$ cat src/rtl/key_scan_display.sv
// key_scan_display
//   Debounces N_KEYS active-low push buttons, builds a hex nibble from the four
//   data keys and drives an N_DIGITS multiplexed 7-segment display from an
//   internal scan tick. A mode key cycles single / mirror-scan / shift-entry;
//   the enter key shifts the nibble into an N_DIGITS entry buffer in entry mode.
//
// Ports
//   clk        system clock
//   rst        asynchronous active-high reset
//   key        raw buttons, 0 = pressed, asynchronous to clk
//   cs         one-hot digit select (inverted when SEG_ACTIVE_LOW)
//   seg        segments {dp,g,f,e,d,c,b,a} (inverted when SEG_ACTIVE_LOW)
//   key_state  debounced level per key, 1 = pressed
//   key_press  one-cycle pulse per key on each debounced press
//   mode       0 single, 1 mirror, 2 entry
module key_scan_display #(
  parameter int F_CLK          = 50000000,
  parameter int F_SCAN         = 1000,
  parameter int DEBOUNCE_MS    = 20,
  parameter int N_KEYS         = 6,
  parameter int N_DIGITS       = 8,
  parameter int SEG_ACTIVE_LOW = 1
) (
  input  logic                clk,
  input  logic                rst,
  input  logic [N_KEYS-1:0]   key,
  output logic [N_DIGITS-1:0] cs,
  output logic [7:0]          seg,
  output logic [N_KEYS-1:0]   key_state,
  output logic [N_KEYS-1:0]   key_press,
  output logic [1:0]          mode
);

  localparam int TICK_DIV  = F_CLK / F_SCAN;
  localparam int DB_CYCLES = F_CLK / 1000 * DEBOUNCE_MS;
  localparam int TICK_W    = (TICK_DIV > 1) ? $clog2(TICK_DIV) : 1;
  localparam int DB_W      = (DB_CYCLES > 1) ? $clog2(DB_CYCLES) : 1;
  localparam int PTR_W     = $clog2(N_DIGITS);
  localparam int CNT_W     = $clog2(N_DIGITS + 1);
  localparam int BUF_W     = N_DIGITS * 4;
  localparam bit INV       = (SEG_ACTIVE_LOW != 0);

  typedef enum logic [1:0] {
    MODE_SINGLE = 2'd0,
    MODE_MIRROR = 2'd1,
    MODE_ENTRY  = 2'd2
  } mode_e;

  function automatic logic [6:0] hex_font(input logic [3:0] n);
    hex_font = 7'h00;
    case (n)
      4'h0: hex_font = 7'h3F;  4'h1: hex_font = 7'h06;
      4'h2: hex_font = 7'h5B;  4'h3: hex_font = 7'h4F;
      4'h4: hex_font = 7'h66;  4'h5: hex_font = 7'h6D;
      4'h6: hex_font = 7'h7D;  4'h7: hex_font = 7'h07;
      4'h8: hex_font = 7'h7F;  4'h9: hex_font = 7'h6F;
      4'hA: hex_font = 7'h77;  4'hB: hex_font = 7'h7C;
      4'hC: hex_font = 7'h39;  4'hD: hex_font = 7'h5E;
      4'hE: hex_font = 7'h79;  4'hF: hex_font = 7'h71;
    endcase
  endfunction

  // ---------------------------------------------------------------- debounce
  // Synchroniser stores the inverted (pressed = 1) level directly.
  logic [N_KEYS-1:0] sync1_q, sync2_q;
  logic [N_KEYS-1:0] state_q, state_dly_q, press_q;

  always_ff @(posedge clk or posedge rst) begin
    if (rst) begin
      sync1_q     <= '0;
      sync2_q     <= '0;
      state_dly_q <= '0;
      press_q     <= '0;
    end else begin
      sync1_q     <= ~key;
      sync2_q     <= sync1_q;
      state_dly_q <= state_q;
      press_q     <= state_q & ~state_dly_q;
    end
  end

  genvar gi;
  generate
    for (gi = 0; gi < N_KEYS; gi++) begin : g_db
      logic [DB_W-1:0] cnt_q, cnt_d;
      logic            st_q, st_d;

      // Counter only runs while the synced level disagrees with the
      // debounced level, so any agreement restarts the window.
      always_comb begin
        cnt_d = '0;
        st_d  = st_q;
        if (sync2_q[gi] != st_q) begin
          if (cnt_q == DB_W'(DB_CYCLES - 1)) begin
            st_d = ~st_q;
          end else begin
            cnt_d = cnt_q + 1'b1;
          end
        end
      end

      always_ff @(posedge clk or posedge rst) begin
        if (rst) begin
          cnt_q <= '0;
          st_q  <= 1'b0;
        end else begin
          cnt_q <= cnt_d;
          st_q  <= st_d;
        end
      end

      assign state_q[gi] = st_q;
    end
  endgenerate

  assign key_state = state_q;
  assign key_press = press_q;

  // --------------------------------------------------------------- scan tick
  logic [TICK_W-1:0] tick_cnt_q;
  logic              tick;

  assign tick = (tick_cnt_q == TICK_W'(TICK_DIV - 1));

  always_ff @(posedge clk or posedge rst) begin
    if (rst)       tick_cnt_q <= '0;
    else if (tick) tick_cnt_q <= '0;
    else           tick_cnt_q <= tick_cnt_q + 1'b1;
  end

  // ------------------------------------------------------- mode FSM + display
  mode_e               mode_q;
  logic [PTR_W-1:0]    ptr_q;
  logic [BUF_W-1:0]    buf_q;
  logic [CNT_W-1:0]    entry_cnt_q;
  logic [N_DIGITS-1:0] cs_q;
  logic [7:0]          seg_q;

  logic [3:0]          nib;
  logic [3:0]          digit_nib;
  logic                digit_on;
  logic                digit_dp;
  logic [7:0]          seg_raw;
  logic [N_DIGITS-1:0] cs_raw;

  assign nib = state_q[3:0];

  always_comb begin
    digit_nib = nib;
    digit_on  = 1'b1;
    digit_dp  = state_q[4];
    if (mode_q == MODE_ENTRY) begin
      digit_nib = buf_q[{ptr_q, 2'b00} +: 4];
      digit_dp  = 1'b0;
      // Digits not yet filled stay dark while the scan still visits them.
      digit_on  = (CNT_W'(ptr_q) < entry_cnt_q);
    end
    seg_raw = digit_on ? {digit_dp, hex_font(digit_nib)} : 8'h00;
    cs_raw  = '0;
    cs_raw[ptr_q] = 1'b1;
  end

  // Shift and pointer decisions use the pre-transition mode, so a
  // simultaneous enter + mode press shifts only if already in entry mode.
  always_ff @(posedge clk or posedge rst) begin
    if (rst) begin
      mode_q      <= MODE_SINGLE;
      ptr_q       <= '0;
      buf_q       <= '0;
      entry_cnt_q <= '0;
      cs_q        <= {N_DIGITS{INV}};
      seg_q       <= {8{INV}};
    end else begin
      if (press_q[4] && (mode_q == MODE_ENTRY)) begin
        buf_q <= {buf_q[BUF_W-5:0], nib};
        if (entry_cnt_q != CNT_W'(N_DIGITS)) entry_cnt_q <= entry_cnt_q + 1'b1;
      end

      if (press_q[5]) begin
        case (mode_q)
          MODE_SINGLE: mode_q <= MODE_MIRROR;
          MODE_MIRROR: mode_q <= MODE_ENTRY;
          default:     mode_q <= MODE_SINGLE;
        endcase
      end

      if (mode_q == MODE_SINGLE) begin
        ptr_q <= '0;
      end else if (tick) begin
        ptr_q <= (ptr_q == PTR_W'(N_DIGITS - 1)) ? '0 : ptr_q + 1'b1;
      end

      cs_q  <= cs_raw ^ {N_DIGITS{INV}};
      seg_q <= seg_raw ^ {8{INV}};
    end
  end

  assign cs   = cs_q;
  assign seg  = seg_q;
  assign mode = mode_q;

endmodule

$ cat config.mk
export PLATFORM = asap7
export DESIGN_NAME = key_scan_display
export DESIGN_NICKNAME = d
export VERILOG_FILES = /design/src/rtl/key_scan_display.sv
export SDC_FILE = /design/constraint.sdc
export NUM_CORES = 1
export LEC_CHECK = 0
export BUFFER_PORTS_ARGS = -buffer_cell BUFx3_ASAP7_75t_R
export CORE_MARGIN = 1
export CORE_UTILIZATION = 50
export CORNER = TC
export CTS_CLUSTER_DIAMETER = 15
export DETAILED_ROUTE_END_ITERATION = 8
export PLACE_DENSITY = 0.71
export SLEW_MARGIN = 20
export SYNTH_ARGS = -nofsm -noshare
export SYNTH_HDL_FRONTEND = slang
export SYNTH_SLANG_ARGS = --single-unit
$ cat constraint.sdc
# times in ps, capacitances in fF
create_clock -name clk -period 3090 [get_ports clk]
set_input_delay 618 -clock clk [delete_from_list [all_inputs] [get_ports clk]]
set_output_delay 618 -clock clk [all_outputs]
set_load 10 [all_outputs]
Word level (Yosys, flattened, before mapping)

Memory sizes are Yosys's and may differ from the RTL's.
Cells that the tools add are included.
W data, S select, Z words.

Register bits: 223
Memory bits (read-only): 112
Input port bits: 8
Output and inout bits: 30
Word-level logic and storage cells: 99
Memories: 1

Memory list:

| memory          | depth | width | rd ports | clocked after Yosys merged registers in | write ports | line | RTL |
|---|---|---|---|---|---|---|---|
| (no name shown) | 16    | 7     | 1        | 0                                       | 0           | 51   | `case (n)` |

Add/subtract/negate cells: 9
Order comparisons: 3
Eq/ne operators: 17
Shift operators: 1
Multiplexer cells: 23
Bitwise gates (word level): 11
Reduce and logical (&&, ||, !) cells: 11

Operators with widths:

| operator                | number |
|---|---|
| $mux W20                | 12 |
| $add A20 B1 Y20 const B | 6 |
| $eq A20 B20 Y1 const B  | 6 |
| $shiftx A32 B6 Y4       | 1 |
| $add A16 B1 Y16 const B | 1 |
| $eq A16 B16 Y1 const B  | 1 |
| $mux W16                | 1 |
| $not A8 Y8              | 2 |
| $reduce_and A2 Y1       | 7 |
| $not A6 Y6              | 2 |
| $mux W3                 | 3 |
| $mux W8                 | 1 |
| $and A6 B6 Y6           | 1 |
| $ne A1 B1 Y1            | 6 |
| $not A1 Y1              | 6 |
| $add A4 B1 Y4 const B   | 1 |
| $lt A3 B4 Y1            | 1 |
| $lt A3 B4 Y1 const B    | 1 |
| $mux W4                 | 1 |
| $ne A4 B4 Y1 const B    | 1 |
| $pmux W2 S2             | 1 |
| $add A3 B1 Y3 const B   | 1 |
| $demux W1 S3            | 1 |
| $eq A3 B3 Y1 const B    | 1 |
| 7 further kinds         | 10 |

Longest topological paths before layout

Gate-level depths: netlist of the first run.

Word-level depth: 5
Mapped depth: 9
Mapped depth without buffers: 7

Worst setup path before layout of the first run

No wires, ideal clock.

Path kind: reg-to-output
Start point: reg mode_q[1], in the netlist mode[1]
End point: out mode[1]
Arrival time: 139.1 ps
Required time: 2,472.0 ps
Path slack: 2,332.9 ps
Stages on the path, launching flop included: 2
Buffers on the path: 0
Cells stage by stage: DFFASRHQNx1 > INVx1

RTL lines:

| item                   | line | RTL |
|---|---|---|
| start, declared        | 132  | `mode_e mode_q;` |
| start signal, assigned | 167  | `mode_q <= MODE_SINGLE;` |
| start signal, assigned | 181  | `MODE_SINGLE: mode_q <= MODE_MIRROR;` |
| start signal, assigned | 182  | `MODE_MIRROR: mode_q <= MODE_ENTRY;` |
| end, declared          | 31   | `output logic [1:0] mode` |

No word-level cell between the ends.

Worst setup path in the final report of the first run

Start point: reg mode_q[0], in the netlist mode[0]
End point: out mode[0]

No word-level cell between the ends.

==> impl_metrics.env, run 1 <==
export IMPL_skew_ps=7.33
export IMPL_dr_total_vias=9343
export IMPL_synthToLayoutAreaGrowth_pct=14.7
export IMPL_syn_area_um2=152
export IMPL_dp_hpwl_um=1570
export IMPL_rsz0062_at_grt="no"
export IMPL_die_w_um=19.4
export IMPL_drt_pass1_iter_count=3
export IMPL_worst_pin_slew_ps=298
export IMPL_critPathTopFamily="flip-flops"
export IMPL_routedWlPerCell_um=1.71
export IMPL_finalSetupTns_ps=0
export IMPL_cts_setup_buffers=0
export IMPL_path_clk_slew_ps=15
export IMPL_io_buffers=37
export IMPL_p_per_area_nw_per_um2=760
export IMPL_ctsResizeCount=0
export IMPL_ctsHoldBuffers=0
export IMPL_ys_warn_count=1
export IMPL_clk_latency_ps=100
export IMPL_vias_per_cell=6.79
export IMPL_path_max_fanout=9
export IMPL_cts_num_sinks=223
export IMPL_post_synth_cell_area_avg_um2=0.157
export IMPL_clockBufferDepth=3
export IMPL_syn_inst=968
export IMPL_post_route_period_util_pct=28.7
export IMPL_gr_total_overflow=0
export IMPL_setup_violations=0
export IMPL_cp_required_ps=2472
export IMPL_drtAntennaViolNets=0
export IMPL_core_area_um2=300
export IMPL_grt_start_max_net_pins=104
export IMPL_crit_arrival_ps=269
export IMPL_cts_root_buf="BUFx4"
export IMPL_yosysSeqAreaShare_pct=55.5
export IMPL_max_stage_delay_ps=93
export IMPL_dieArea_um2=378
export IMPL_layout_common_cells="DFFASRHQNx1 (223), TIEHIx1 (223), NAND2x1 (113)"
export IMPL_max_slew_margin_pct=6.78
export IMPL_cap_violations=0
export IMPL_grt_pass1_wl_um=3930
export IMPL_start_util_pct=50.7
export IMPL_stdcell_area_um2=175
export IMPL_cp_end_kind="output pin"
export IMPL_fin_crit_ps=887
export IMPL_wl_m3_um=1160
export IMPL_fmax_mhz=1130
export IMPL_cts_tree="done"
export IMPL_drt_iter0_drc=271
export IMPL_globalplace_congestion=0.540
export IMPL_drt_wl_total_um=2360
export IMPL_status="complete, no violations"
export IMPL_hold_class="flop to flop"
export IMPL_io_pin_count=38
export IMPL_track_usage_pct=7.53
export IMPL_layout_nets=1235
export IMPL_total_leakage_power_uw=0.127
export IMPL_cts_max_level=1
export IMPL_cts_inserted_buffers=27
export IMPL_final_hold_viol_count=0
export IMPL_crit_buf_inv=2
export IMPL_cp_cell_sequence="INVx1, BUFx3"
export IMPL_crit_slowest_cell="DFFASRHQNx1"
export IMPL_place_area_um2=167
export IMPL_drt_m2_wl_um=953
export IMPL_ys_ff_latch=223
export IMPL_die_h_um=19.4
export IMPL_drive_gt1_share_pct=22.7
export IMPL_synth_cell_types=29
export IMPL_m4WireLength_um=178
export IMPL_peakVddDrop_v=0.000326
export IMPL_row_count=64
export IMPL_cp_start_kind="flop"
export IMPL_worstSetupPathType="flop to output pin"
export IMPL_antenna_cells=0
export IMPL_drv_slew=0
export IMPL_grt_pass1_vias=8466
export IMPL_fill_cells=1559
export IMPL_drcViolationCount=0
-- per-layer routing --
metal / global-route usage, % / up-vias / share of wire, %
M1: - / 3541 / -
M2: 18.8 / 5342 / 40
M3: 14.8 / 406 / 49
M4: 1.78 / 54 / 7.6
M5: 1.62 / 0 / 2.6
M6: 0 / 0 / 0
M7: 0 / - / 0
-- cell type report --
type                    count  area (um^2)  share of cell area (%)
multi-input cells         615         61.1                    35.0
inverters                  96         4.24                    2.43
repair buffers             41         3.65                    2.09
flip-flops and latches    223         84.5                    48.4
clock inverters             2        0.146                  0.0835
tie cells                 223         9.75                    5.59
clock buffers              48         7.45                    4.27
well taps                 128         3.73                    2.14
-- synth_stat cells --
cell | count | share of area [%]
MAJx2 | 3 | 0.26
AND2x2 | 62 | 3.6
NAND3x1 | 2 | 0.21
OR5x1 | 16 | 1.2
OA31x2 | 2 | 0.29
XOR2x2 | 32 | 3.4
AOI21x1 | 16 | 1.2
NAND2x1 | 113 | 6.5
AO21x1 | 14 | 0.80
AO32x1 | 4 | 0.31
OR4x1 | 20 | 1.3
BUFx2 | 33 | 1.6
NOR3x1 | 2 | 0.21
AND4x1 | 10 | 0.67
TIEHIx1 | 1 | 0.029
OA211x2 | 8 | 0.61
AO221x1 | 3 | 0.29
DFFASRHQNx1 | 223 | 56
OAI21x1 | 31 | 2.4
INVx1 | 96 | 2.8
OA21x2 | 32 | 2.1
AOI22x1 | 1 | 0.096
XNOR2x2 | 9 | 0.95
AND5x1 | 7 | 0.54
OR3x1 | 72 | 4.1
AND3x1 | 105 | 6.0
NOR2x1 | 8 | 0.46
OR2x2 | 42 | 2.4
AO33x2 | 1 | 0.096
-- state kept, by name (all words and copies together), names as in the netlist --
signal       count
g_db.st_q        6
state_dly_q      6
buf_q           32
sync1_q          6
ptr_q            3
entry_cnt_q      4
mode             2
seg              8
sync2_q          6
cs               8
g_db.cnt_q     120
tick_cnt_q      16
key_press        6
-- where the power goes --
group	switching [uW]	total, uW	internal (uW)
combinational	4.83	6.49	1.58
clock	29.5	74.9	45.3
sequential	0.867	51.3	50.4
total	35.2	133	97.3
-- cells by family (layout without fill, tap and decap cells) --
group / count (synthesis) / after routing / share of synthesized area [%]
buf+inv: 129 / 187 / 4.34
simple gates: 459 / 459 / 27.3
compound gates: 112 / 112 / 8.24
flops: 223 / 223 / 55.5
other cells: 1 / 223 / 0.0287
fa+ha+maj: 3 / 3 / 0.259
xor+xnor: 41 / 41 / 4.32
-- worst paths after layout --
check                                startpoint                        to  slack, ps  cells past startpoint
max reg2reg                ptr_q[1]$_DFFE_PP0P_          seg[0]$_DFF_PP1_       2594                      7
min                        sync1_q[0]$_DFF_PP0_      sync2_q[0]$_DFF_PP0_         43                      1
min in group asynchronous                   rst  state_dly_q[5]$_DFF_PP0_        530                      2
max in group asynchronous                   rst           cs[7]$_DFF_PP1_       2284                      3
min reg2reg                sync1_q[0]$_DFF_PP0_      sync2_q[0]$_DFF_PP0_         43                      1
max                         mode[0]$_DFFE_PP0P_                   mode[0]       2203                      2
-- through the flow --
step | cells | utilization (%) | hold slack (ps) | setup WS [ps] | power, uW
2_1_floorplan | 1190 | - | 46.6 | 1600 | 58.2
3_3_place_gp | 1326 | 55.6 | 46.7 | 2241 | 58.9
3_5_place_dp | 1326 | 55.6 | 47.0 | 2235 | 59.0
4_1_cts | 1376 | 58.1 | 43.6 | 2199 | 134
5_1_grt | 1376 | 58.1 | 43.2 | 2186 | 137
6_report | 1376 | 58.1 | 43.3 | 2203 | 133
Power figures use the tool's default switching activity.
==> run 2, diff against run 1 <==
clock period = 890 ps   (was 3090 ps; I/O delays follow)
==> run 2 against run 1 <==
  * Die area is the same
  * Combinational power grew to 3.4 times the previous value
  * Final cell count shrank 0.15%
  * Critical path depth grew 5
  * Cell area is essentially flat
  * Count of clock-buffer cells in the layout shrank 3
  * Register-to-register slack lost 2200 ps
  * Power grew to 3.5 times the previous value
  * Sequential cell count is the same
  * Sequential share of layout area is essentially flat
  * Hold slack lost 2.9 ps
  * Clock skew grew 0.80 ps
  * Critical path type is now flop to flop
==> impl_metrics.env, run 2 (synthesis results as in run 1) <==
export IMPL_synthToLayoutAreaGrowth_pct=14.7
export IMPL_fmax_mhz=2110
export IMPL_drcViolationCount=0
export IMPL_total_leakage_power_uw=0.127
export IMPL_largest_reg_flops=120
export IMPL_path_clk_slew_ps=16
export IMPL_crit_buf_inv=1
export IMPL_post_route_period_util_pct=53.4
export IMPL_drt_iter0_drc=330
export IMPL_grt_pass1_vias=8584
export IMPL_layout_common_cells="DFFASRHQNx1 (223), TIEHIx1 (223), NAND2x1 (113)"
export IMPL_start_util_pct=50.7
export IMPL_reg2reg_setup_slack_ps=415
export IMPL_cts_tree="done"
export IMPL_max_slew_margin_pct=19.9
export IMPL_hold_class="flop to flop"
export IMPL_die_h_um=19.4
export IMPL_grt_pass1_wl_um=3900
export IMPL_ctsResizeCount=0
export IMPL_cap_violations=0
export IMPL_antenna_cells=0
export IMPL_clk_latency_ps=99
export IMPL_die_w_um=19.4
export IMPL_cp_required_ps=967
export IMPL_final_hold_viol_count=0
export IMPL_status="complete, no violations"
export IMPL_max_stage_delay_ps=126
export IMPL_dr_total_vias=9239
export IMPL_drt_m2_wl_um=952
export IMPL_routedWlPerCell_um=1.67
export IMPL_io_buffers=37
export IMPL_reg_top3="g_db.cnt_q (120), buf_q (32), tick_cnt_q (16)"
export IMPL_m4WireLength_um=155
export IMPL_setup_violations=0
export IMPL_skew_ps=8.14
export IMPL_row_count=64
export IMPL_worstSetupPathType="flop to flop"
export IMPL_core_area_um2=300
export IMPL_cts_root_buf="BUFx4"
export IMPL_rsz0062_at_grt="no"
export IMPL_peakVddDrop_v=0.000961
export IMPL_p_per_area_nw_per_um2=2660
export IMPL_cts_inserted_buffers=27
export IMPL_grt_start_max_net_pins=117
export IMPL_drive_gt1_share_pct=22.6
export IMPL_cts_max_level=1
export IMPL_dieArea_um2=378
export IMPL_worst_pin_slew_ps=256
export IMPL_vias_per_cell=6.72
export IMPL_path_max_fanout=22
export IMPL_globalplace_congestion=0.535
export IMPL_cp_end_kind="flop"
export IMPL_cts_num_sinks=223
export IMPL_holdWs_ps=40.3
export IMPL_finalSetupTns_ps=0
export IMPL_cts_setup_buffers=0
export IMPL_fin_crit_ps=475
export IMPL_layout_nets=1234
export IMPL_largest_register="g_db.cnt_q"
export IMPL_drv_slew=0
export IMPL_track_usage_pct=7.35
export IMPL_wl_m3_um=1120
export IMPL_gr_total_overflow=0
export IMPL_fill_cells=1569
export IMPL_drt_wl_total_um=2290
export IMPL_dp_hpwl_um=1530
export IMPL_cp_start_kind="flop"
export IMPL_ctsHoldBuffers=0
export IMPL_io_pin_count=38
export IMPL_cp_cell_sequence="INVx1, OR4x1, OA211x2, AO32x1, XNOR2x2, AO21x1, AO221x1"
export IMPL_crit_slowest_cell="DFFASRHQNx1"
export IMPL_crit_arrival_ps=552
export IMPL_critPathTopFamily="compound AO/OA/AOI/OAI gates"
export IMPL_clockBufferDepth=3
export IMPL_drt_pass1_iter_count=4
export IMPL_drtAntennaViolNets=0
==> run 2: per-stage QoR <==
step | instance area, um^2 | power (uW) | utilization [%] | std cells | setup slack, ps
floorplan | 162 | 202 | - | 1190 | 274
global placement | 167 | 204 | 55.6 | 1325 | 431
detailed placement | 167 | 204 | 55.6 | 1325 | 422
CTS | 175 | 469 | 58.1 | 1374 | 418
global route | 175 | 481 | 58.1 | 1374 | 400
finish | 175 | 465 | 58.1 | 1374 | 415
==> run 2: worst reg2reg max path, delay by kind of cell (launching register included) <==
| family | cells | stage delay [ps] |
|---|---|---|
| AOI/OAI and AO/OA | 4 | 149 |
| xor gates and xnor gates | 1 | 44 |
| buffers and inverters | 1 | 81 |
| DFF | 1 | 126 |
| and+or+nand+nor | 1 | 53 |
==> run 2: area by class of cell <==
| type | count | area (um^2) | area share, % |
|---|---|---|---|
| clock buffer | 45 | 7.35 | 4.21 |
| tie | 223 | 9.75 | 5.59 |
| sequential | 223 | 84.5 | 48.4 |
| timing repair buffer | 40 | 3.62 | 2.07 |
| inverter | 96 | 4.27 | 2.45 |
| tap | 128 | 3.73 | 2.14 |
| multi-input combinational | 615 | 61.1 | 35.0 |
| clock inverter | 4 | 0.321 | 0.184 |
==> run 2: metal layers <==
metal / share of wire [%] / GRT usage (%) / vias up
M5: 2.4 / 1.44 / 0
M1: - / - / 3538
M3: 49 / 14.6 / 337
M7: 0 / 0 / -
M4: 6.8 / 1.80 / 50
M2: 42 / 18.2 / 5314
M6: 0 / 0 / 0
==> run 2: worst paths after layout <==
path,from,to,cells past startpoint
max in group asynchronous,rst,seg[6]$_DFF_PP1_,3
setup / recovery,ptr_q[1]$_DFFE_PP0P_,seg[0]$_DFF_PP1_,7
setup reg to reg,ptr_q[1]$_DFFE_PP0P_,seg[0]$_DFF_PP1_,7
hold reg to reg,sync1_q[1]$_DFF_PP0_,sync2_q[1]$_DFF_PP0_,1
hold / removal,sync1_q[1]$_DFF_PP0_,sync2_q[1]$_DFF_PP0_,1
min in group asynchronous,rst,g_db[5].cnt_q[11]$_DFF_PP0_,2
==> run 2: report_power, final <==
part	internal, uW	total [uW]	switching (uW)
clock	159	264	105
combinational	5.50	22.3	16.7
sequential	175	178	2.95
total	340	465	125
==> run 3, diff against run 2 <==
ABC_AREA = 1   (was unset)
clock period = 485 ps   (was 890 ps; I/O delays follow)
==> run 3 against run 2 <==
  * Synthesized cell count is 23% higher
  * Clock skew up 0.38 ps
  * Largest power group unchanged
  * Non-clock buffer count grew 13
  * Highest routed layer unchanged
  * Hold slack got worse by 25 ps
  * Sequential share of layout area is 4.5 points lower
  * Critical endpoint is now seg[6]$_DFF_PP1_
  * Critical path depth increased by 2
  * Critical path type unchanged
  * Via count rose by 14%
==> impl_metrics.env, run 3 <==
export IMPL_status="complete, no violations"
export IMPL_synth_cell_types=33
export IMPL_total_leakage_power_uw=0.138
export IMPL_power_switching_uw=236
export IMPL_r2r_start="mode[0]$_DFFE_PP0P_"
export IMPL_crit_top_cell="NOR2x1"
export IMPL_finalSetupTns_ps=0
export IMPL_setup_violations=0
export IMPL_fmax_mhz=2610
export IMPL_io_buffers=37
export IMPL_reg_top3="g_db.cnt_q (120), buf_q (32), tick_cnt_q (16)"
export IMPL_row_count=67
export IMPL_path_clk_slew_ps=16
export IMPL_r2r_end="seg[6]$_DFF_PP1_"
export IMPL_syn_inst=1194
export IMPL_start_util_pct=50.9
export IMPL_drt_wl_total_um=2650
export IMPL_grt_pass1_vias=9773
export IMPL_yosysMostFrequentCell="DFFASRHQNx1"
export IMPL_layout_nets=1479
export IMPL_cts_max_level=1
export IMPL_synthToLayoutAreaGrowth_pct=14.5
export IMPL_power_frac_clock_pct=58.3
export IMPL_crit_arrival_ps=464
export IMPL_worstSetupPathType="flop to flop"
export IMPL_cts_inserted_buffers=28
export IMPL_swShare_pct=26.6
export IMPL_ys_ff_latch=223
export IMPL_p_total_uw=886
export IMPL_seqPwrFrac_pct=36.6
export IMPL_max_stage_delay_ps=80
export IMPL_cts_root_buf="BUFx4"
export IMPL_grt_pass1_wl_um=4470
export IMPL_track_usage_pct=7.88
export IMPL_yosys_top_cells_count="DFFASRHQNx1 (223), INVx1 (203), NOR2x1 (138)"
export IMPL_drt_pass1_iter_count=4
export IMPL_path_max_fanout=13
export IMPL_final_hold_viol_count=0
export IMPL_cts_tree="done"
export IMPL_synth_top_flop_cell="DFFASRHQNx1"
export IMPL_core_area_um2=330
export IMPL_reg2reg_setup_slack_ps=102
export IMPL_skew_ps=8.52
export IMPL_die_h_um=20.3
export IMPL_drv_slew=0
export IMPL_clk_latency_ps=101
export IMPL_p_int_uw=650
export IMPL_drt_iter0_drc=263
export IMPL_max_slew_margin_pct=31.3
export IMPL_grt_start_max_net_pins=88
export IMPL_fin_crit_ps=383
export IMPL_clockBufferDepth=3
export IMPL_drtAntennaViolNets=0
export IMPL_cp_end_kind="flop"
export IMPL_post_synth_cell_area_avg_um2=0.141
export IMPL_cts_setup_buffers=0
export IMPL_ys_warn_count=1
export IMPL_synth_async_reset_ratio_pct=100
export IMPL_ff2ff_path_depth=9
export IMPL_netlist_area_leader_share_pct=50.3
export IMPL_syn_area_um2=168
export IMPL_cp_cell_sequence="INVx2, NOR2x1, INVx1, NOR3x1, AOI21x1, NOR2x1, NOR2x1, NAND2x1, NAND2x2"
export IMPL_peakVddDrop_v=0.00180
export IMPL_routedWlPerCell_um=1.63
export IMPL_cap_violations=0
export IMPL_rsz0062_at_grt="no"
export IMPL_dp_hpwl_um=1890
export IMPL_synthTopCellsByArea="DFFASRHQNx1 (50%), NOR2x1 (7.2%), AND3x1 (6.2%), NAND2x1 (5.4%), INVx1 (5.3%)"
export IMPL_p_per_area_nw_per_um2=4610
export IMPL_cts_num_sinks=223
export IMPL_layout_common_cells="DFFASRHQNx1 (223), TIEHIx1 (223), INVx1 (202)"
export IMPL_synth_top_area_cell="DFFASRHQNx1"
export IMPL_die_w_um=20.3
export IMPL_drive_gt1_share_pct=16.2
export IMPL_dr_total_vias=10600
export IMPL_crit_slowest_cell="DFFASRHQNx1"
export IMPL_hold_class="input port to async pin"
export IMPL_dieArea_um2=413
export IMPL_largest_reg_flops=120
export IMPL_yosysSeqAreaShare_pct=50.3
export IMPL_startpoint="mode[0]$_DFFE_PP0P_"
export IMPL_globalplace_congestion=0.542
export IMPL_io_pin_count=38
export IMPL_cp_start_kind="flop"
export IMPL_largest_register="g_db.cnt_q"
export IMPL_vias_per_cell=6.50
export IMPL_holdWs_ps=15.1
export IMPL_crit_end="seg[6]$_DFF_PP1_"
export IMPL_ctsResizeCount=0
export IMPL_drcViolationCount=0
export IMPL_worst_pin_slew_ps=220
export IMPL_antenna_cells=0
export IMPL_gr_total_overflow=0
export IMPL_p_comb_share_pct=5.1
export IMPL_cp_required_ps=566
export IMPL_post_route_period_util_pct=79.0
## run 3: cell types whose count changed after synthesis, sizes merged, moves of 12 or more
cell / previous run / this run
XOR2: 32 / 20
NOR2: 8 / 139
AOI21: 16 / 53
AND2: 62 / 50
AO21: 14 / 72
INV: 96 / 211
OR3: 72 / 23
OR2: 42 / 4
OR5: 16 / 1
AND3: 105 / 119
## run 3: timing repair
action,CTS,global route
endpoints found under the setup margin,0,0
hold endpoints to repair,6,0
hold buffers,6,0
## run 3: critical path: cells and delay by family, from the launching register on
kind	cells	cell delay, ps
buffers and inverters	2	67
AO/OA/AOI/OAI	1	55
flip-flops	1	80
AND/OR/NAND/NOR	6	158
## run 3: layout make-up
class	instances	area, um^2
Tap cell	134	3.91
Multi-Input combinational cell	731	71.6
Clock inverter	2	0.160
Tie cell	223	9.75
Inverter	211	9.49
Timing Repair Buffer	53	4.72
Clock buffer	50	8.12
Sequential cell	223	84.5
Fill cell	1773	138
## run 3: worst min-delay path by stage
stage,start,end,cells past startpoint
CTS,key[5],sync1_q[5]$_DFF_PP0_,3
detailed placement,sync1_q[5]$_DFF_PP0_,sync2_q[5]$_DFF_PP0_,1
finish,rst,tick_cnt_q[5]$_DFF_PP0_,2
floorplan,sync1_q[0]$_DFF_PP0_,sync2_q[0]$_DFF_PP0_,1
global placement,sync1_q[0]$_DFF_PP0_,sync2_q[0]$_DFF_PP0_,1
global route,key[2],sync1_q[2]$_DFF_PP0_,3
## run 3: logic make-up after synthesis
| logic type | after synthesis | synth area share, % |
|---|---|---|
| AOI/OAI and AO/OA | 209 | 13.0 |
| xor gates and xnor gates | 28 | 2.67 |
| DFF | 223 | 50.3 |
| buffers and inverters | 239 | 6.99 |
| and+or+nand+nor | 494 | 27.0 |
| other | 1 | 0.0260 |
## run 3: stage by stage
stage	worst slack (ps)	area, um^2	util (%)	cells
4_1_cts	100	192	58.2	1627
3_5_place_dp	105	184	55.6	1569
2_1_floorplan	94.6	178	-	1416
5_1_grt	84.0	192	58.2	1627
3_3_place_gp	115	184	55.6	1569
6_report	102	192	58.2	1627
## run 3: power groups by stage
stage | Clock (uW) | Combinational, uW | Sequential [uW]
after floorplan | 0 | 37.5 | 332
after global placement | 0 | 44.0 | 332
after detailed placement | 0 | 44.2 | 332
after CTS | 523 | 45.1 | 324
after global routing | 541 | 49.2 | 324
final | 516 | 45.4 | 324
## run 3: per-layer routing
| layer | vias up | global-route usage (%) | wire length [um] |
|---|---|---|---|
| M7 | - | 0 | 0 |
| M2 | 6018 | 19.0 | 1070 |
| M3 | 349 | 16.2 | 1330 |
| M6 | 0 | 0 | 0 |
| M1 | 4147 | - | - |
| M5 | 0 | 1.45 | 65 |
| M4 | 54 | 1.87 | 183 |
